===== src/rtl/mux_arb_rr_if.sv =====
// Handshake bundle between N producers, the arbitrating mux and one consumer.
// The slave view belongs to the arbiter. The master view is the environment
// that drives requests and consumes the output register.
interface mux_arb_rr_if #(
    parameter int N = 4,
    parameter int W = 8
);
    localparam int SW = $clog2(N);

    logic             mode;
    logic [N-1:0]     in_valid;
    logic [N*W-1:0]   in_data;
    logic [N-1:0]     in_ready;
    logic             out_valid;
    logic [W-1:0]     out_data;
    logic [SW-1:0]    out_sel;
    logic             out_ready;

    modport master (
        output mode,
        output in_valid,
        output in_data,
        output out_ready,
        input  in_ready,
        input  out_valid,
        input  out_data,
        input  out_sel
    );

    modport slave (
        input  mode,
        input  in_valid,
        input  in_data,
        input  out_ready,
        output in_ready,
        output out_valid,
        output out_data,
        output out_sel
    );
endinterface


===== src/rtl/mux_arb_rr.sv =====
// N-channel registered multiplexer with fixed-priority / round-robin arbitration.
// One winning channel per cycle is captured into a single-entry output register.
// in_ready depends only on in_valid, mode, out_ready, rst and internal state,
// never on in_data.
module mux_arb_rr #(
    parameter int N = 4,
    parameter int W = 8
) (
    input  logic         clk,
    input  logic         rst,
    mux_arb_rr_if.slave  bus
);
    localparam int SW = $clog2(N);
    // One extra bit so that ptr + offset can exceed N-1 before wrapping.
    localparam int CW = SW + 1;

    logic          r_out_valid;
    logic [W-1:0]  r_out_data;
    logic [SW-1:0] r_out_sel;
    logic [SW-1:0] r_ptr;

    logic          w_load_en;
    logic          w_any;
    logic [SW-1:0] w_idx;
    logic [CW-1:0] w_cand;
    logic [N-1:0]  w_grant;
    logic [SW-1:0] w_ptr_next;
    logic [W-1:0]  w_data;

    // The register can take a new word when it is empty or being drained now.
    assign w_load_en = ~r_out_valid | bus.out_ready;

    // Search requesters from 0 (fixed) or from ptr with wrap (round-robin).
    always_comb begin
        w_any  = 1'b0;
        w_idx  = '0;
        w_cand = '0;
        for (int k = 0; k < N; k++) begin
            if (bus.mode) begin
                w_cand = {1'b0, r_ptr} + CW'(k);
                if (w_cand >= CW'(N)) begin
                    w_cand = w_cand - CW'(N);
                end else begin
                    w_cand = w_cand;
                end
            end else begin
                w_cand = CW'(k);
            end
            if (!w_any && bus.in_valid[w_cand[SW-1:0]]) begin
                w_any = 1'b1;
                w_idx = w_cand[SW-1:0];
            end else begin
                w_any = w_any;
                w_idx = w_idx;
            end
        end
    end

    // Expand the winning index into a one-hot grant vector.
    always_comb begin
        w_grant = '0;
        if (w_any) begin
            w_grant[w_idx] = 1'b1;
        end else begin
            w_grant = '0;
        end
    end

    // Accept is suppressed during reset and while the output is stalled.
    always_comb begin
        bus.in_ready = '0;
        if (rst) begin
            bus.in_ready = '0;
        end else if (w_load_en) begin
            bus.in_ready = w_grant;
        end else begin
            bus.in_ready = '0;
        end
    end

    // Pointer moves to the channel after the winner, wrapping N-1 to 0.
    always_comb begin
        w_ptr_next = '0;
        if (w_idx == SW'(N - 1)) begin
            w_ptr_next = '0;
        end else begin
            w_ptr_next = w_idx + SW'(1);
        end
    end

    // Select the winning channel's word.
    always_comb begin
        w_data = '0;
        for (int k = 0; k < N; k++) begin
            if (SW'(k) == w_idx) begin
                w_data = bus.in_data[k*W +: W];
            end else begin
                w_data = w_data;
            end
        end
    end

    // Output register and arbitration pointer.
    always_ff @(posedge clk) begin
        if (rst) begin
            r_out_valid <= 1'b0;
            r_out_data  <= '0;
            r_out_sel   <= '0;
            r_ptr       <= '0;
        end else if (w_load_en && w_any) begin
            r_out_valid <= 1'b1;
            r_out_data  <= w_data;
            r_out_sel   <= w_idx;
            r_ptr       <= w_ptr_next;
        end else if (w_load_en) begin
            // Drained with nothing to replace it: data and sel keep last word.
            r_out_valid <= 1'b0;
        end else begin
            r_out_valid <= r_out_valid;
            r_out_data  <= r_out_data;
            r_out_sel   <= r_out_sel;
            r_ptr       <= r_ptr;
        end
    end

    assign bus.out_valid = r_out_valid;
    assign bus.out_data  = r_out_data;
    assign bus.out_sel   = r_out_sel;
endmodule


===== src/flat_wrapper.sv =====
// flat-port wrapper written by rule: the top's interface ports become plain ports
module mux_arb_rr_flat 
#(
    parameter int N = 4,
    parameter int W = 8
)
  (clk, rst, bus_mode, bus_in_valid, bus_in_data, bus_out_ready, bus_in_ready, bus_out_valid, bus_out_data, bus_out_sel);
  mux_arb_rr_if #(.N(N), .W(W)) bus_i ();
  input  logic clk;
  input  logic rst;
  input wire logic [$bits(bus_i.mode)-1:0] bus_mode;
  input wire logic [$bits(bus_i.in_valid)-1:0] bus_in_valid;
  input wire logic [$bits(bus_i.in_data)-1:0] bus_in_data;
  input wire logic [$bits(bus_i.out_ready)-1:0] bus_out_ready;
  output wire logic [$bits(bus_i.in_ready)-1:0] bus_in_ready;
  output wire logic [$bits(bus_i.out_valid)-1:0] bus_out_valid;
  output wire logic [$bits(bus_i.out_data)-1:0] bus_out_data;
  output wire logic [$bits(bus_i.out_sel)-1:0] bus_out_sel;
  assign bus_i.mode = bus_mode;
  assign bus_i.in_valid = bus_in_valid;
  assign bus_i.in_data = bus_in_data;
  assign bus_i.out_ready = bus_out_ready;
  assign bus_in_ready = bus_i.in_ready;
  assign bus_out_valid = bus_i.out_valid;
  assign bus_out_data = bus_i.out_data;
  assign bus_out_sel = bus_i.out_sel;
  mux_arb_rr #(.N(N), .W(W)) u_core (.clk(clk), .rst(rst), .bus(bus_i));
endmodule

===== config.mk =====
export PLATFORM = asap7
export DESIGN_NAME = mux_arb_rr_flat
export DESIGN_NICKNAME = d
export VERILOG_FILES = /design/src/rtl/mux_arb_rr_if.sv /design/src/rtl/mux_arb_rr.sv /design/src/flat_wrapper.sv
export SDC_FILE = /design/constraint.sdc
export NUM_CORES = 1
export LEC_CHECK = 0
export ABC_AREA = 1
export BUFFER_PORTS_ARGS = -buffer_cell BUFx2_ASAP7_75t_R
export CAP_MARGIN = 40
export CORE_MARGIN = 1.5
export CORE_UTILIZATION = 40
export CORNER = WC
export CTS_CLUSTER_SIZE = 40
export DETAILED_ROUTE_END_ITERATION = 12
export PLACE_DENSITY_LB_ADDON = 0.12
export SLEW_MARGIN = 20
export SYNTH_ARGS = -nofsm -noshare
export SYNTH_HDL_FRONTEND = slang
export SYNTH_SLANG_ARGS = --single-unit

===== constraint.sdc =====
# times in ps, capacitances in fF
create_clock -name clk -period 710 [get_ports clk]
set_input_delay 106.5 -clock clk [delete_from_list [all_inputs] [get_ports clk]]
set_output_delay 106.5 -clock clk [all_outputs]
set_load 1 [all_outputs]

===== asap7_excerpts/config.mk =====
# Excerpt of asap7/config.mk
# A value set with ?= is a default, which the design's own settings replace.
export DONT_USE_CELLS          = *x1p*_ASAP7* *xp*_ASAP7*
export DONT_USE_CELLS          += SDF* ICG*
export PLACE_DENSITY ?= 0.60
export MIN_ROUTING_LAYER       ?= M2
export MIN_CLK_ROUTING_LAYER   ?= M4
export MAX_ROUTING_LAYER       ?= M7

===== asap7_excerpts/tech.lef =====
# Excerpt of asap7/lef/asap7_tech_1x_201209.lef
LAYER M1
  TYPE ROUTING ;
  DIRECTION VERTICAL ;
  PITCH 0.036 ;
  WIDTH 0.018 ;
END M1
LAYER M2
  TYPE ROUTING ;
  DIRECTION HORIZONTAL ;
  WIDTH 0.018 ;
  PITCH 0.045 0.036 ;
END M2
LAYER M3
  TYPE ROUTING ;
  DIRECTION VERTICAL ;
  PITCH 0.036 ;
  WIDTH 0.018 ;
END M3
LAYER M4
  TYPE ROUTING ;
  DIRECTION HORIZONTAL ;
  PITCH 0.048 ;
  WIDTH 0.024 ;
END M4
LAYER M5
  TYPE ROUTING ;
  DIRECTION VERTICAL ;
  PITCH 0.048 ;
  WIDTH 0.024 ;
END M5
LAYER M6
  TYPE ROUTING ;
  DIRECTION HORIZONTAL ;
  PITCH 0.064 ;
  WIDTH 0.032 ;
END M6
LAYER M7
  TYPE ROUTING ;
  DIRECTION VERTICAL ;
  PITCH 0.064 ;
  WIDTH 0.032 ;
  TYPE ROUTING ;
  DIRECTION VERTICAL ;
END M7
# Excerpt of asap7/lef/asap7sc7p5t_28_R_1x_220121a.lef
SITE asap7sc7p5t
  CLASS CORE ;
  SIZE 0.054 BY 0.270 ;
END asap7sc7p5t

===== asap7_excerpts/setRC.tcl =====
# Excerpt of asap7/setRC.tcl
# Resistance in kohm and capacitance in fF, per um of wire. Final timing uses extracted values instead.
set_layer_rc -layer M2 -resistance 4.62311E-02 -capacitance 1.84542E-01
set_layer_rc -layer M3 -resistance 3.63251E-02 -capacitance 1.53955E-01
set_layer_rc -layer M4 -resistance 2.03083E-02 -capacitance 1.89434E-01
set_layer_rc -layer M5 -resistance 1.93005E-02 -capacitance 1.71593E-01
set_layer_rc -layer M6 -resistance 1.18619E-02 -capacitance 1.76146E-01
set_layer_rc -layer M7 -resistance 1.25311E-02 -capacitance 1.47030E-01
set_wire_rc -signal -resistance 3.23151E-02 -capacitance 1.73323E-01
set_wire_rc -clock -resistance 5.13971E-02 -capacitance 1.44549E-01

===== asap7_excerpts/cells.lib =====
/* An excerpt, not the whole library; the values are those that the flow read. Cells: for some kinds
   of gate, the type with the most instances after synthesis of run 1. It also covers part of the
   worst setup path after layout of run 1. Some of that path's arcs have their delay table, with
   only the index points near the path's slews and loads. Of an arc's conditions, only those that
   set its delay on the path are kept. Units and nominal conditions, the same in each file, are
   given once. Everything else is left out. */
/* asap7/lib/NLDM/asap7sc7p5t_INVBUF_RVT_SS_nldm_220122.lib.gz */
library (asap7sc7p5t_INVBUF_RVT_SS_nldm_211120) {
  delay_model : table_lookup;
  capacitive_load_unit (1,ff);
  leakage_power_unit : "1pW";
  time_unit : "1ps";
  voltage_unit : "1V";
  input_threshold_pct_fall : 50;
  input_threshold_pct_rise : 50;
  nom_temperature : 100;
  nom_voltage : 0.63;
  output_threshold_pct_fall : 50;
  output_threshold_pct_rise : 50;
  slew_lower_threshold_pct_fall : 10;
  slew_lower_threshold_pct_rise : 10;
  slew_upper_threshold_pct_fall : 90;
  slew_upper_threshold_pct_rise : 90;
  operating_conditions (PVT_0P63V_100C) {
    process : 1;
    temperature : 100;
    voltage : 0.63;
  }
  lu_table_template (delay_template_7x7_x1) {
    variable_1 : input_net_transition;
    variable_2 : total_output_net_capacitance;
  }
  cell (BUFx2_ASAP7_75t_R) {
    area : 0.0729;
    pin (Y) {
      direction : output;
      function : "A";
      timing () {
        related_pin : "A";
        timing_sense : positive_unate;
        timing_type : combinational;
        cell_rise (delay_template_7x7_x1) {
          index_1 ("20, 40, 80");
          index_2 ("1.44, 2.88, 5.76, 11.52, 23.04, 46.08");
          values ( \
            "29.897, 35.1704, 44.8399, 63.53, 100.531, 174.337", \
            "36.702, 41.9959, 51.6744, 70.2806, 107.291, 181.112", \
            "46.8935, 52.3365, 62.1418, 80.8792, 117.768, 191.583" \
          );
        }
      }
    }
    pin (A) {
      direction : input;
      capacitance : 0.5065;
      rise_capacitance : 0.5065;
      fall_capacitance : 0.506375;
    }
  }
  cell (INVx1_ASAP7_75t_R) {
    area : 0.04374;
    leakage_power () {
      value : 707.158;
    }
    pin (Y) {
      direction : output;
      function : "!A";
    }
    pin (A) {
      direction : input;
      capacitance : 0.578766;
      rise_capacitance : 0.578766;
      fall_capacitance : 0.578112;
    }
  }
  cell (INVx2_ASAP7_75t_R) {
    area : 0.05832;
    pin (Y) {
      direction : output;
      function : "!A";
      timing () {
        related_pin : "A";
        timing_sense : negative_unate;
        timing_type : combinational;
        cell_rise (delay_template_7x7_x1) {
          index_1 ("20, 40");
          index_2 ("1.44, 2.88");
          values ( \
            "14.43, 19.3887", \
            "19.1038, 26.0429" \
          );
        }
      }
    }
    pin (A) {
      direction : input;
      capacitance : 1.10936;
      rise_capacitance : 1.10936;
      fall_capacitance : 1.10765;
    }
  }
}
/* asap7/lib/NLDM/asap7sc7p5t_OA_RVT_SS_nldm_211120.lib.gz */
library (asap7sc7p5t_OA_RVT_SS_nldm_211120) {
  lu_table_template (delay_template_7x7_x1) {
    variable_1 : input_net_transition;
    variable_2 : total_output_net_capacitance;
  }
  cell (OAI21x1_ASAP7_75t_R) {
    area : 0.11664;
    leakage_power () {
      value : 1909.21;
    }
    pin (Y) {
      direction : output;
      function : "(!A1 * !A2) + (!B)";
      timing () {
        related_pin : "B";
        timing_sense : negative_unate;
        timing_type : combinational;
        when : "(!A1 * A2)";
        cell_fall (delay_template_7x7_x1) {
          index_1 ("20, 40");
          index_2 ("5.76, 11.52");
          values ( \
            "38.6751, 63.8983", \
            "45.6785, 70.674" \
          );
        }
      }
    }
    pin (A1) {
      direction : input;
      capacitance : 1.02824;
      rise_capacitance : 1.02824;
      fall_capacitance : 1.01848;
    }
    pin (A2) {
      direction : input;
      capacitance : 0.874367;
      rise_capacitance : 0.874367;
      fall_capacitance : 0.872499;
    }
    pin (B) {
      direction : input;
      capacitance : 1.16756;
      rise_capacitance : 1.16664;
      fall_capacitance : 1.16756;
    }
  }
}
/* asap7/lib/NLDM/asap7sc7p5t_SEQ_RVT_SS_nldm_220123.lib */
library (asap7sc7p5t_SEQ_RVT_SS_nldm_220123) {
  lu_table_template (delay_template_7x7) {
    variable_1 : input_net_transition;
    variable_2 : total_output_net_capacitance;
  }
  cell (DFFHQNx1_ASAP7_75t_R) {
    area : 0.2916;
    pin (QN) {
      direction : output;
      function : "IQN";
      timing () {
        related_pin : "CLK";
        timing_sense : non_unate;
        timing_type : rising_edge;
        cell_rise (delay_template_7x7) {
          index_1 ("20, 40");
          index_2 ("1.44, 2.88");
          values ( \
            "82.0118, 94.5251", \
            "88.81, 101.323" \
          );
        }
      }
    }
    pin (CLK) {
      direction : input;
      capacitance : 0.446638;
      rise_capacitance : 0.446567;
      fall_capacitance : 0.446638;
    }
    pin (D) {
      direction : input;
      capacitance : 0.524726;
      rise_capacitance : 0.524726;
      fall_capacitance : 0.518657;
    }
    ff (IQN,IQNN) {
      clocked_on : "CLK";
      next_state : "!D";
    }
  }
}
/* asap7/lib/NLDM/asap7sc7p5t_SIMPLE_RVT_SS_nldm_211120.lib.gz */
library (asap7sc7p5t_SIMPLE_RVT_SS_nldm_211120) {
  lu_table_template (delay_template_7x7_x1) {
    variable_1 : input_net_transition;
    variable_2 : total_output_net_capacitance;
  }
  cell (AND4x1_ASAP7_75t_R) {
    area : 0.10206;
    pin (Y) {
      direction : output;
      function : "(A * B * C * D)";
      timing () {
        related_pin : "B";
        timing_sense : positive_unate;
        timing_type : combinational;
        cell_rise (delay_template_7x7_x1) {
          index_1 ("20, 40");
          index_2 ("0.72, 1.44");
          values ( \
            "44.5637, 51.158", \
            "49.3543, 55.7968" \
          );
        }
      }
    }
    pin (A) {
      direction : input;
      capacitance : 0.553061;
      rise_capacitance : 0.552403;
      fall_capacitance : 0.553061;
    }
    pin (B) {
      direction : input;
      capacitance : 0.510941;
      rise_capacitance : 0.510941;
      fall_capacitance : 0.502132;
    }
    pin (C) {
      direction : input;
      capacitance : 0.507309;
      rise_capacitance : 0.507309;
      fall_capacitance : 0.496968;
    }
    pin (D) {
      direction : input;
      capacitance : 0.526481;
      rise_capacitance : 0.526481;
      fall_capacitance : 0.514802;
    }
  }
  cell (NAND2x2_ASAP7_75t_R) {
    area : 0.1458;
    pin (Y) {
      direction : output;
      function : "(!A) + (!B)";
      timing () {
        related_pin : "A";
        timing_sense : negative_unate;
        timing_type : combinational;
        cell_rise (delay_template_7x7_x1) {
          index_1 ("80, 160, 320");
          index_2 ("1.44, 2.88");
          values ( \
            "36.1558, 43.7543", \
            "49.1824, 59.5327", \
            "67.3829, 81.1114" \
          );
        }
      }
    }
    pin (A) {
      direction : input;
      capacitance : 1.79122;
      rise_capacitance : 1.79122;
      fall_capacitance : 1.73033;
    }
    pin (B) {
      direction : input;
      capacitance : 1.91095;
      rise_capacitance : 1.91095;
      fall_capacitance : 1.90864;
    }
  }
  cell (NOR2x2_ASAP7_75t_R) {
    area : 0.1458;
    pin (Y) {
      direction : output;
      function : "(!A * !B)";
      timing () {
        related_pin : "A";
        timing_sense : negative_unate;
        timing_type : combinational;
        cell_fall (delay_template_7x7_x1) {
          index_1 ("80, 160, 320");
          index_2 ("1.44, 2.88, 5.76");
          values ( \
            "32.3433, 38.6908, 49.063", \
            "44.9581, 53.5705, 68.2918", \
            "63.4885, 75.2719, 95.1089" \
          );
        }
      }
    }
    pin (A) {
      direction : input;
      capacitance : 1.81013;
      rise_capacitance : 1.75854;
      fall_capacitance : 1.81013;
    }
    pin (B) {
      direction : input;
      capacitance : 1.92722;
      rise_capacitance : 1.92722;
      fall_capacitance : 1.9247;
    }
  }
  cell (NOR3x1_ASAP7_75t_R) {
    area : 0.16038;
    leakage_power () {
      value : 1710.42;
    }
    pin (Y) {
      direction : output;
      function : "(!A * !B * !C)";
    }
    pin (A) {
      direction : input;
      capacitance : 1.23665;
      rise_capacitance : 1.23665;
      fall_capacitance : 1.23195;
    }
    pin (B) {
      direction : input;
      capacitance : 1.19875;
      rise_capacitance : 1.16281;
      fall_capacitance : 1.19875;
    }
    pin (C) {
      direction : input;
      capacitance : 1.15363;
      rise_capacitance : 1.11065;
      fall_capacitance : 1.15363;
    }
  }
}

### After elaboration in Yosys (flattened, before gate mapping)

Cells that the tools add are included.
W data, S select, Z words.

| storage, ports and cells | value |
|---|---|
| register bits after elaboration | 13 |
| input bits | 40 |
| logic and storage cells | 74 |
| output and inout bits | 15 |

| operators by class | value |
|---|---|
| reduce and logical (&&, ||, !) cells | 10 |
| add/subtract/negate cells | 8 |
| equality and inequality tests | 4 |
| muxes and demuxes | 36 |
| bitwise logic cells | 2 |
| $lt $le $gt $ge | 10 |

Operators by type and width:

| kind | count |
|---|---|
| $mux W8 | 4 |
| $mux W2 | 13 |
| $lt A2 B3 Y1 const B | 5 |
| $mux W4 | 3 |
| $mux W1 | 11 |
| $ge A3 B3 Y1 const B | 3 |
| $bmux W1 S2 | 4 |
| $sub A2 B1 Y2 const B | 4 |
| $add A2 B2 Y3 const B | 2 |
| $logic_and A1 B1 Y1 | 5 |
| $eq A2 B2 Y1 const A | 2 |
| $add A2 B1 Y3 const B | 1 |
| $ge A2 B3 Y1 const B | 1 |
| $logic_not A1 Y1 | 3 |
| $add A2 B1 Y2 const B | 1 |
| $demux W1 S2 | 1 |
| $eq A1 B2 Y1 const A | 1 |
| $eq A2 B2 Y1 const B | 1 |
| $ge A2 B1 Y1 const B | 1 |
| $logic_not A2 Y1 | 1 |
| $reduce_bool A2 Y1 | 1 |
| $not A1 Y1 | 1 |
| $or A1 B1 Y1 | 1 |

### Logic depth before layout (Yosys ltp)

Gate-level depths: netlist of run 1.

| logic depth | value |
|---|---|
| depth in word-level cells | 22 |
| gate-level depth with buffers | 13 |
| mapped depth without buffers | 12 |

### Least setup slack after synthesis of run 1

No wires, ideal clock.

| path | value |
|---|---|
| path type | input -> output |
| from | input port bus_mode |
| to | output port bus_in_ready[3] |
| cell stages on the path | 10 |
| setup slack | 125.1 ps |
| buffers on the path | 2 |
| data required time | 603.5 ps |
| data arrival time | 478.4 ps |
| path through | BUFx12f > INVx11 > NOR2x2 > OAI21x1 > NAND2x2 > AOI21x1 > AOI21x1 > NAND2x2 > BUFx6f > AND4x1 |

| between the ends | value |
|---|---|
| word-level cells in the longest chain between the ends | 20 |
| elaborated cells between the ends (all ways) | 34 |
| those cells by class | order compare: 2; mux: 25; reduce/logical: 7 |

RTL lines:

| element | line | text |
|---|---|---|
| start: declaration | flat_wrapper.sv:11 | `input wire logic [$bits(bus_i.mode)-1:0] bus_mode;` |
| $mux W2 | mux_arb_rr.sv:39 | `if (bus.mode) begin` |
| $bmux W1 S2 | mux_arb_rr.sv:49 | `if (!w_any && bus.in_valid[w_cand[SW-1:0]]) begin` |
| $mux W1 (implied by the code) | mux_arb_rr.sv:49 |  |
| $mux W1 | mux_arb_rr.sv:49 |  |
| $logic_not A1 Y1 | mux_arb_rr.sv:49 |  |
| $logic_and A1 B1 Y1 | mux_arb_rr.sv:49 |  |
| $mux W1 | mux_arb_rr.sv:49 |  |
| $logic_not A1 Y1 | mux_arb_rr.sv:49 |  |
| [4 not listed] | -- |  |
| $mux W2 | mux_arb_rr.sv:49 |  |
| $lt A2 B3 Y1 (implied by the code) / $ge A2 B1 Y1 (equally long branches) | mux_arb_rr.sv:63 | `w_grant[w_idx] = 1'b1;` |
| $logic_and A1 B1 Y1 (implied by the code) | mux_arb_rr.sv:63 |  |
| $mux W1 (implied by the code) | mux_arb_rr.sv:63 |  |
| $demux W1 S2 | mux_arb_rr.sv:63 |  |
| $mux W4 * | mux_arb_rr.sv:62 | `if (w_any) begin` |
| $mux W4 * | mux_arb_rr.sv:74 | `end else if (w_load_en) begin` |
| $mux W4 * | mux_arb_rr.sv:72 | `if (rst) begin` |
| end: declaration | flat_wrapper.sv:15 | `output wire logic [$bits(bus_i.in_ready)-1:0] bus_in_ready;` |

Every way passes the cells marked *; elsewhere a longest branch is shown, timed or not. The select of a mux whose other input is x is not followed.

### Final worst setup path of run 1

| path | value |
|---|---|
| from | register u_core.r_ptr[0] |
| to | output port bus_in_ready[2] |

| between the ends | value |
|---|---|
| word-level cells in the longest chain between the ends | 22 |
| elaborated cells between the ends (all ways) | 49 |
| those cells by class | add/sub: 7; order compare: 6; mux: 29; reduce/logical: 7 |

RTL lines:

| element | line | text |
|---|---|---|
| start: declaration | mux_arb_rr.sv:20 | `logic [SW-1:0] r_ptr;` |
| start signal: assignment | mux_arb_rr.sv:114 | `r_ptr <= w_ptr_next;` |
| start signal: assignment | mux_arb_rr.sv:122 | `r_ptr <= r_ptr;` |
| parallel branches: the longest is 19 deep, another holds $add A2 B1 Y3 | -- |  |
| $mux W4 * | mux_arb_rr.sv:62 |  |
| $mux W4 * | mux_arb_rr.sv:74 |  |
| $mux W4 * | mux_arb_rr.sv:72 |  |

Every way passes the cells marked *. The select of a mux whose other input is x is not followed.

### The excerpt's cells in the synthesized netlist of run 1

Instances and area:

| cell type | count | total area (um^2) |
|---|---|---|
| INVx1 | 54 | 2.362 |
| NOR3x1 | 27 | 4.330 |
| OAI21x1 | 18 | 2.100 |
| DFFHQNx1 | 13 | 3.791 |
| NAND2x2 | 7 | 1.021 |
| AND4x1 | 5 | 0.510 |
| BUFx2 | 4 | 0.292 |
| NOR2x2 | 3 | 0.437 |
| INVx2 | 2 | 0.117 |
| types not in the excerpt (12) | 86 | 9.025 |
| all cells | 219 | 23.984 |

### Slew, load and delay along the final worst setup path of run 1

Extracted parasitics: loads include the wires, and delays are computed at the effective capacitance, not at the whole load.

| launch | value |
|---|---|
| path type | register -> output |
| launch clock arrival | 60.7 ps |

Arc by arc:

| cell type | timing arc | transitions | input wire delay (ps) | input transition (ps) | fanout | load capacitance (fF) | arc delay (ps) |
|---|---|---|---|---|---|---|---|
| DFFHQNx1 | CLK->QN | rise->rise | 0.0 | 36.8 | 2 | 1.81 | 90.9 |
| BUFx2 | A->Y | rise->rise | 0.2 | 44.4 | 10 | 12.97 | 75.5 |
| NOR2x2 | A->Y | rise->fall | 1.0 | 101.9 | 2 | 2.44 | 40.5 |
| INVx2 | A->Y | fall->rise | 0.2 | 39.5 | 1 | 1.23 | 18.0 |
| OAI21x1 | B->Y | rise->fall | 0.1 | 20.3 | 6 | 7.46 | 45.8 |
| NAND2x2 | A->Y | fall->rise | 0.9 | 80.6 | 1 | 1.86 | 38.4 |
| NAND2x2 | A->Y | rise->fall | 0.1 | 40.4 | 2 | 2.04 | 19.8 |
| NAND2x1 | B->Y | fall->rise | 0.1 | 24.9 | 2 | 1.72 | 25.9 |
| INVx1 | A->Y | rise->fall | 0.1 | 40.0 | 1 | 1.05 | 20.5 |
| OAI21x1 | A1->Y | fall->rise | 0.1 | 20.8 | 3 | 1.84 | 27.0 |
| AND4x1 | B->Y | rise->rise | 0.2 | 39.6 | 1 | 0.69 | 49.0 |
| BUFx2 | A->Y | rise->rise | 0.1 | 23.4 | 1 | 1.50 | 31.2 |

| at the end point | value |
|---|---|
| data arrival time | 546.3 ps |
| data required time | 603.5 ps |
| setup slack | 57.2 ps |

==> results of run 1 <==
[worst max path at each step]
| stage | from | endpoint | slack [ps] | cells past startpoint |
|---|---|---|---|---|
| global placement | bus_mode | u_core.bus.out_data[6]$_SDFFE_PP0P_ | 84 | 13 |
| finish | u_core.r_ptr[0]$_SDFFE_PP0P_ | bus_in_ready[2] | 57 | 11 |
| floorplan | bus_mode | bus_in_ready[3] | 125 | 10 |
| CTS | u_core.r_ptr[0]$_SDFFE_PP0P_ | bus_in_ready[2] | 56 | 11 |
| global route | u_core.r_ptr[0]$_SDFFE_PP0P_ | bus_in_ready[0] | 34 | 11 |
| detailed placement | bus_mode | u_core.bus.out_data[3]$_SDFFE_PP0P_ | 76 | 14 |
[worst max-delay path, stage by stage, from the launching register on]
cell and delay, ps:
DFFHQNx1 91, BUFx2 75, NOR2x2 41, INVx2 18, OAI21x1 46, NAND2x2 38
NAND2x2 20, NAND2x1 26, INVx1 20, OAI21x1 27, AND4x1 49, BUFx2 31
[cell families (layout without fill, tap and decap cells)]
logic type / count (synthesis) / after routing / synth area share [%]
simple gates: 83 / 83 / 42.7
buf+inv: 66 / 122 / 15.6
compound gates: 57 / 57 / 25.8
flops: 13 / 13 / 15.8
[synth_stat cells]
cell type	number	area [um2]
NAND3x1	5	0.802
BUFx3	1	0.0875
AND4x1	5	0.510
NAND2x1	17	1.49
OA211x2	1	0.117
NOR3x1	27	4.33
BUFx2	4	0.292
INVx11	1	0.190
BUFx6f	3	0.437
INVx1	54	2.36
BUFx12f	1	0.262
OAI21x1	18	2.10
OA21x2	11	1.12
AOI21x1	17	1.98
NAND2x2	7	1.02
AND3x1	1	0.0875
AO21x1	10	0.875
NOR2x2	3	0.437
NOR2x1	18	1.57
INVx2	2	0.117
DFFHQNx1	13	3.79
[metrics by stage]
| stage | setup slack [ps] | area (um2) | util [%] | cells |
|---|---|---|---|---|
| after floorplan | 125 | 24.0 | - | 219 |
| after global placement | 84.4 | 29.0 | 49.8 | 327 |
| after detailed placement | 75.6 | 29.0 | 49.8 | 327 |
| after CTS | 56.1 | 29.3 | 50.2 | 331 |
| after global routing | 34.2 | 29.3 | 50.2 | 331 |
| final | 57.2 | 29.3 | 50.2 | 331 |
[power by group]
part	switching, mW	leakage (nW)	internal [mW]	total, mW
registers	0.00269	37.2	0.0245	0.0272
logic	0.0498	255	0.0314	0.0814
clock network	0.00562	3.77	0.00444	0.0101
total	0.0581	296	0.0603	0.119
[per-layer routing]
| metal | vias to the layer above | share of wire [%] | track usage [%] |
|---|---|---|---|
| M4 | 35 | 9.1 | 1.43 |
| M6 | 0 | 0 | 0 |
| M7 | - | 0 | 0 |
| M5 | 0 | 9.1 | 2.95 |
| M2 | 908 | 44 | 13.6 |
| M3 | 95 | 38 | 8.50 |
| M1 | 803 | - | - |
[sequential cells by signal, summed over array words and instances (netlist names)]
name,count
u_core.bus.out_valid,1
u_core.bus.out_data,8
u_core.r_ptr,2
u_core.bus.out_sel,2
[layout make-up]
cell class / instances / area (um2) / share of cell area (%)
clock buffer: 4 / 0.292 / 0.994
inverter: 57 / 2.67 / 9.10
multi-input combinational: 140 / 16.4 / 56.1
sequential: 13 / 3.79 / 12.9
tap: 56 / 1.63 / 5.57
timing repair buffer: 61 / 4.51 / 15.4
==> summary.md, run 1 <==
Counting the fill cells in the layout gives 374. After detailed routing, the number of vias per cell comes to 5.56. Across the VDD grid, the largest voltage drop is 0.00109 V. In the global route stage, overall resource usage came out at 5.36%. Across the run, the number of max-cap violations was 0. The detailed-route DRC error count was 0; the total wire length was 495 um.

The number of setup violations in the final report was 0. The floorplan step set the die width to 10.7 um. The first global-routing pass estimated 792 um of wire. Across all register-to-register paths, the minimum setup slack is 97 ps. The number of hold buffers added after cts was 0. TritonCTS built the clock tree. The post-layout minimum cycle time works out to 653 ps.

Post-CTS timing repair inserted 0 buffers for setup. Once the floorplan was initialized, standard cells occupied 41.1% of the core. Clock latency on the worst-skew pair, taken at its later pin, is 61 ps. The ratio of total power to cell area works out to 4050 nW/um2.

In this run the critical register-to-register path is captured at u_core.bus.out_data[3]$_SDFFE_PP0P_. The worst hold path was traced through 2 stages. The netlist area before placement is 24.0 um2.

The detailed router put a total of 218 um of wire on M2. Final number of max-transition violations: 0. Sequential cells were found to cover 15.8% of the synthesized design area. The number of design-rule violations left by the first detailed-router iteration was 42; the final count of hold timing violations was 0. The worst-case clock skew is 2.95 ps. The worst register-to-register path begins at u_core.r_ptr[0]$_SDFFE_PP0P_. The number of top-level pins came out at 55. Wire segments on M4 add up to 45 um in the final route. Input and output buffers added on the ports amount to 54.

The tree is rooted in a BUFx2. The HPWL after detailed placement is 429 um. The layout cell share with drive strength beyond 1 came out at 32.7%. Entering global routing, the biggest net connects 17 pins. Of the available clock period, the critical path in the final layout requires 91.9%.

The path class of the tightest hold or removal check is in2reg. The number of clock buffers added by TritonCTS is 3. The run gives 1767 as the number of global-route vias before repair. The library cell used most frequently in the layout, excluding fill and tap cells, is BUFx2. The data arrival time of the worst path was 546 ps; the clock transition at the registers of the reported paths was 37 ps.

The floorplan step defined a die boundary enclosing 115 um2. Setup repair after global routing left no endpoint under its margin. Number of sinks driven by the clock tree: 13. Summing over every cut layer, the via total after detailed routing is 1841. The largest fanout of any net on the critical path was 10.

The run gives 28 as the total number of placement rows. Headroom to the max-slew limit came out at 61.7%. The sum of negative setup slack was 0 ps; the transition at the pin with the smallest max-transition slack was 122 ps. Number of cells on the worst reg-to-reg path: 14. In this run, post-CTS repair resized a total of 0 instances. The count of state elements after synthesis is 13. For hold timing, the worst endpoint is u_core.r_ptr[0]$_SDFFE_PP0P_. The startpoint identified for the worst hold timing path is rst.

The startpoint class of the critical path was a register. Final hold analysis gives a worst-case slack of 80.5 ps. Routability-driven placement finished with a final weighted congestion of 0.529. The die height came out at 10.7 um. Synthesis produced a netlist with a net count of 259. STA classifies the critical path endpoint as an output port.

No sink is reached through more buffers than the 2 on the longest clock path. Before antenna repair, the detailed router went through 3 iterations. In this run the remaining antenna-violating nets after routing total 0. At the end of the flow, the number of nets in the layout was 316. Static timing analysis puts the maximum clock frequency at 1530 MHz. The tools report the number of H-tree branching levels as 1.

Leaving out fill and tap cells, the most frequent cells in the layout are BUFx2 (63), INVx1 (54), NOR3x1 (27), OAI21x1 (18), NOR2x1 (18). Each instance of the synthesized netlist takes up on average 0.110 um2. For the worst setup path, the data required time is 604 ps.

In this run the static leakage power is 296 nW. After technology mapping, the gate count stands at 219. The wire length per cell after detailed routing is 1.50 um, and the core area is 58.4 um2.

The routed design uses 186 um of M3 wire. Compared with the post-synthesis result, the final layout area differs by 22.3%. The logs give 0 for the number of antenna repair diodes and 1 for the total of warnings raised by yosys. The count of different cell masters after synthesis is 21. The run finished with clean final reports.

The critical path in this run is classified as reg2out. The total power of the final layout is 0.119 mW, and the residual overflow from global routing is 0.
No activity file was read; power rests on OpenSTA's default activity.
==> run 2: changes to the inputs <==
--- a/config.mk
+++ b/config.mk
@@ -5,7 +5,6 @@
 export SDC_FILE = /design/constraint.sdc
 export NUM_CORES = 1
 export LEC_CHECK = 0
-export ABC_AREA = 1
 export BUFFER_PORTS_ARGS = -buffer_cell BUFx2_ASAP7_75t_R
 export CAP_MARGIN = 40
 export CORE_MARGIN = 1.5
==> run 2 against run 1 <==
Against the previous run:
- flip-flop and latch count unchanged
- clock skew increased by 3.3 ps
- combinational power decreased by 26%
- synthesized cell count decreased by 4.1%
- global-route usage increased by 0.20 points
- highest routed layer unchanged
- sequential share of layout area decreased by 0.27 points
- first-iteration DRC count increased by 76%
- wire length increased by 13%
- maximum frequency increased by 0.11%
- total power decreased by 19%
- worst hold slack improved by 7.9 ps
- register-to-register slack improved by 16 ps
==> summary.md, run 2 <==
The post-layout instance count excluding filler cells was 317 (-4.2%); the number of cells on the worst reg-to-reg path was 8 (-6). The root buffer selected by CTS was BUFx2. For the reported leakage power, the log shows 321 nW (+8.6%).

Setup repair after global routing left no endpoint under its margin. The sequential fraction of the synthesis area was 15.0% (-0.85 points). The total of warnings raised by yosys is 1 (unchanged).

By count the netlist is led by INVx1 (30), AND2x2 (17), NOR2x1 (14). The number of design-rule violations left by the first detailed-router iteration was 74 (+76%). Total wire length: 561 um (+13%). For the area of placed instances, the log shows 29.7 um2 (+2.2%). The post-layout minimum cycle time is 652 ps (-0.687 ps). STA classifies the critical path endpoint as an output port. The total via count in the routed design is 2105 (+14%). The clock transition at the registers of the reported paths came out at 37 ps (about the same).

The cell type contributing the most total cell area after synthesis is DFFHQNx1. The tools report the core area as 62.2 um2 (+6.5%). The library cell with the highest instance count after synthesis is INVx1. The number of detailed-routing iterations run before antenna repair is 4 (+1), and the count of state elements after synthesis is 13 (unchanged). The final weighted congestion in routability-driven placement is 0.553 (+4.5%), and the net count of the mapped netlist is 250 (-3.5%). Ranked by total cell area, the synthesized netlist is headed by DFFHQNx1 (15%), AO211x2 (6.4%), OA31x2 (6.0%). The layout-stage area growth over the synthesis result came out at 18.2%. The count of different cell masters after synthesis came out at 37 (+76%).

Ratio of total power to cell area: 3230 nW/um2 (-20%). The run gives 893 um (+13%) as the wire length of the first global-routing pass. The half-perimeter wire length of the detailed placement result was 478 um (+11%). The transition at the pin with the smallest max-transition slack came out at 117 ps (-5.57 ps). The number of buffers inserted by port buffering works out to 54 (unchanged).

The number of top-level pins was 55 (unchanged); the number of nets still failing antenna checks after routing was 0 (unchanged). The classification of the worst-slack hold path was in2reg. The run gives 29 (+3.6%) as the total number of placement rows.

Traced cell by cell, the critical path runs through INVx2 -> AO32x1 -> AOI221x1 -> NAND2x1 -> AO21x1 -> AND2x2 -> BUFx2. The area share of fa/ha/maj cells after synthesis works out to 0% (unchanged). The clock latency at the later pin of the worst-skew pair was 61 ps (about the same); the post-layout instance area was 30.0 um2 (+2.1%). Amount of wire on M3 after detailed routing: 239 um (+28%). The pin count of the biggest net entering global routing came out at 17 (unchanged). Layout cell share with drive strength beyond 1: 48.6% (+16 points).

The most common cell after layout, fill and taps aside is BUFx2. The netlist area before placement was 25.3 um2 (+5.7%). The logs give 5.56% (+0.20 points) for the total track usage and 1530 MHz (+0.11%) for the top achievable clock speed.

The clock buffer count from CTS was 3 (unchanged); the number of setup violations in the final report was 0 (unchanged). The worst hold path stage count is 2 (unchanged), and the share of the synthesized area in the top cell type is 15.0% (-3.1 points). For the maximum ir drop on the vdd rail, the log shows 0.000620 V (-43%). The tools report the worst slew margin relative to its limit as 63.5% (+1.7 points).

Total number of nets in the final design: 300 (-5.1%). Flip-flop cell with the highest count after synthesis: DFFHQNx1. Initial cell density of the core: 40.8% (-0.31 points). Among all stages on the critical path, the largest delay is contributed by DFFHQNx1. The die area was 120 um2 (+4.1%); the number of antenna repair diodes was 0 (unchanged).

The number of global-route vias before repair came out at 1932 (+9.3%). The number of sinks driven by the clock tree is 13 (unchanged), and the final cycle utilization of the critical path is 91.8% (-0.097 points). The worst setup path is launched from a register. The run gives 604 ps (about the same) as the data required time at the worst endpoint. The detailed-route DRC error count came out at 0 (unchanged). The share of flip-flops with an asynchronous set or reset came out at 0% (unchanged). The flow ran to the end, and the final reports show no timing, DRC or antenna violations. The tools report the number of cells upsized or downsized after cts as 0 (unchanged). The delay of the slowest cell on the worst path is 125 ps (+34 ps), and the count of buffers added by post-CTS timing repair for setup is 0 (unchanged). The library cells used most frequently in the layout, excluding fill and tap cells, are BUFx2 (67), INVx1 (30), AND2x2 (17), NOR2x1 (14), DFFHQNx1 (13). The total power of the final layout was 0.0967 mW (-19%); the wire length per cell after detailed routing was 1.77 um (+18%).

The largest fanout of any net on the critical path was 10 (unchanged). The mean number of vias per cell came out at 6.64 (+19%). The die height is 11.0 um (+2.0%), and the number of hold buffers added after cts is 0 (unchanged).

The synthesized-area fraction occupied by and/or/nand/nor cells was 24.5% (-18 points). TritonCTS built the clock tree. For the final number of max-transition violations, the log shows 0 (unchanged). Parity-gate share of the synthesized area counting xor and xnor cells: 1.27% (+1.3 points). The residual overflow from global routing is 0 (unchanged). The maximum count of clock buffers along a single path was 2 (unchanged); the number of H-tree branching levels was 1 (unchanged). The run gives 88.5 ps (+7.92 ps) as the smallest hold slack. The worst setup path is of the reg2out kind.

The compound-cell area share of the yosys netlist was 46.2% (+20 points). The sum of negative setup slack was 0 ps (unchanged); the slack of the worst reg-to-reg path was 113 ps (+16 ps). For the number of cells after detailed placement, the log shows 313 (-4.3%). The final count of hold timing violations is 0 (unchanged).

The worst-case clock skew was 6.25 ps (+3.30 ps); the die outline width was 11.0 um (+2.0%). Synthesized area divided by synthesized cell count: 0.121 um2 (+10%). The cell count after synthesis came out at 210 (-4.1%). The number of maximum-capacitance constraint violations came out at 0 (unchanged). The largest family of logic cells by synthesized area is compound AO/OA/AOI/OAI gates.

The run gives 41 um (-8.9%) as the M4 routed wirelength. The flip-flop count of the largest register, all copies and words added was 8 (unchanged); the data arrival time of the worst path was 546 ps (about the same). The routed length on M2 is 237 um (+8.7%).
-- run 2: stage by stage --
stage / util, % / setup slack, ps
3_3_place_gp: 47.7 / 91.4
6_report: 48.2 / 57.9
2_1_floorplan: - / 138
5_1_grt: 48.2 / 29.4
3_5_place_dp: 47.7 / 88.1
4_1_cts: 48.2 / 58.1
-- run 2: path summary, 6_finish.rpt --
check,startpoint,endpoint
worst max-delay path,u_core.r_ptr[0]$_SDFFE_PP0P_,bus_in_ready[2]
worst min-delay path,rst,u_core.bus.out_sel[0]$_SDFFE_PP0P_
worst max register to register,u_core.r_ptr[0]$_SDFFE_PP0P_,u_core.bus.out_data[6]$_SDFFE_PP0P_
worst min register to register,u_core.bus.out_sel[0]$_SDFFE_PP0P_,u_core.bus.out_sel[0]$_SDFFE_PP0P_
-- run 2: final cells by class --
cell class                      instances  area [um2]
Clock buffer                            4       0.292
Multi-Input combinational cell        148        18.2
Sequential cell                        13        3.79
Tap cell                               58        1.69
Fill cell                             365        32.2
Inverter                               31        1.37
Timing Repair Buffer                   63        4.59
-- run 2: worst max-delay path: cells and delay by family, from the launching register on --
family	cells	cell delay (ps)
compound gates	3	168
buf+inv	2	82
simple gates	2	108
flops	1	125
-- run 2: kinds of logic after synthesis --
logic type / Yosys count
AOI/OAI and AO/OA: 79
and+or+nand+nor: 67
buffers and inverters: 49
DFF: 13
xor gates and xnor gates: 2
-- run 2: layer usage --
| layer | vias up | GRT usage (%) | part of all wire (%) |
|---|---|---|---|
| M1 | 872 | - | - |
| M2 | 1059 | 12.9 | 42 |
| M3 | 142 | 10.1 | 43 |
| M4 | 32 | 1.06 | 7.3 |
| M5 | 0 | 3.07 | 7.5 |
| M6 | 0 | 0 | 0 |
| M7 | - | 0 | 0 |
-- run 2: report_power, final --
group / internal (mW) / switching [mW]
Combinational: 0.0306 / 0.0294
Clock: 0.00444 / 0.00515
Sequential: 0.0233 / 0.00336
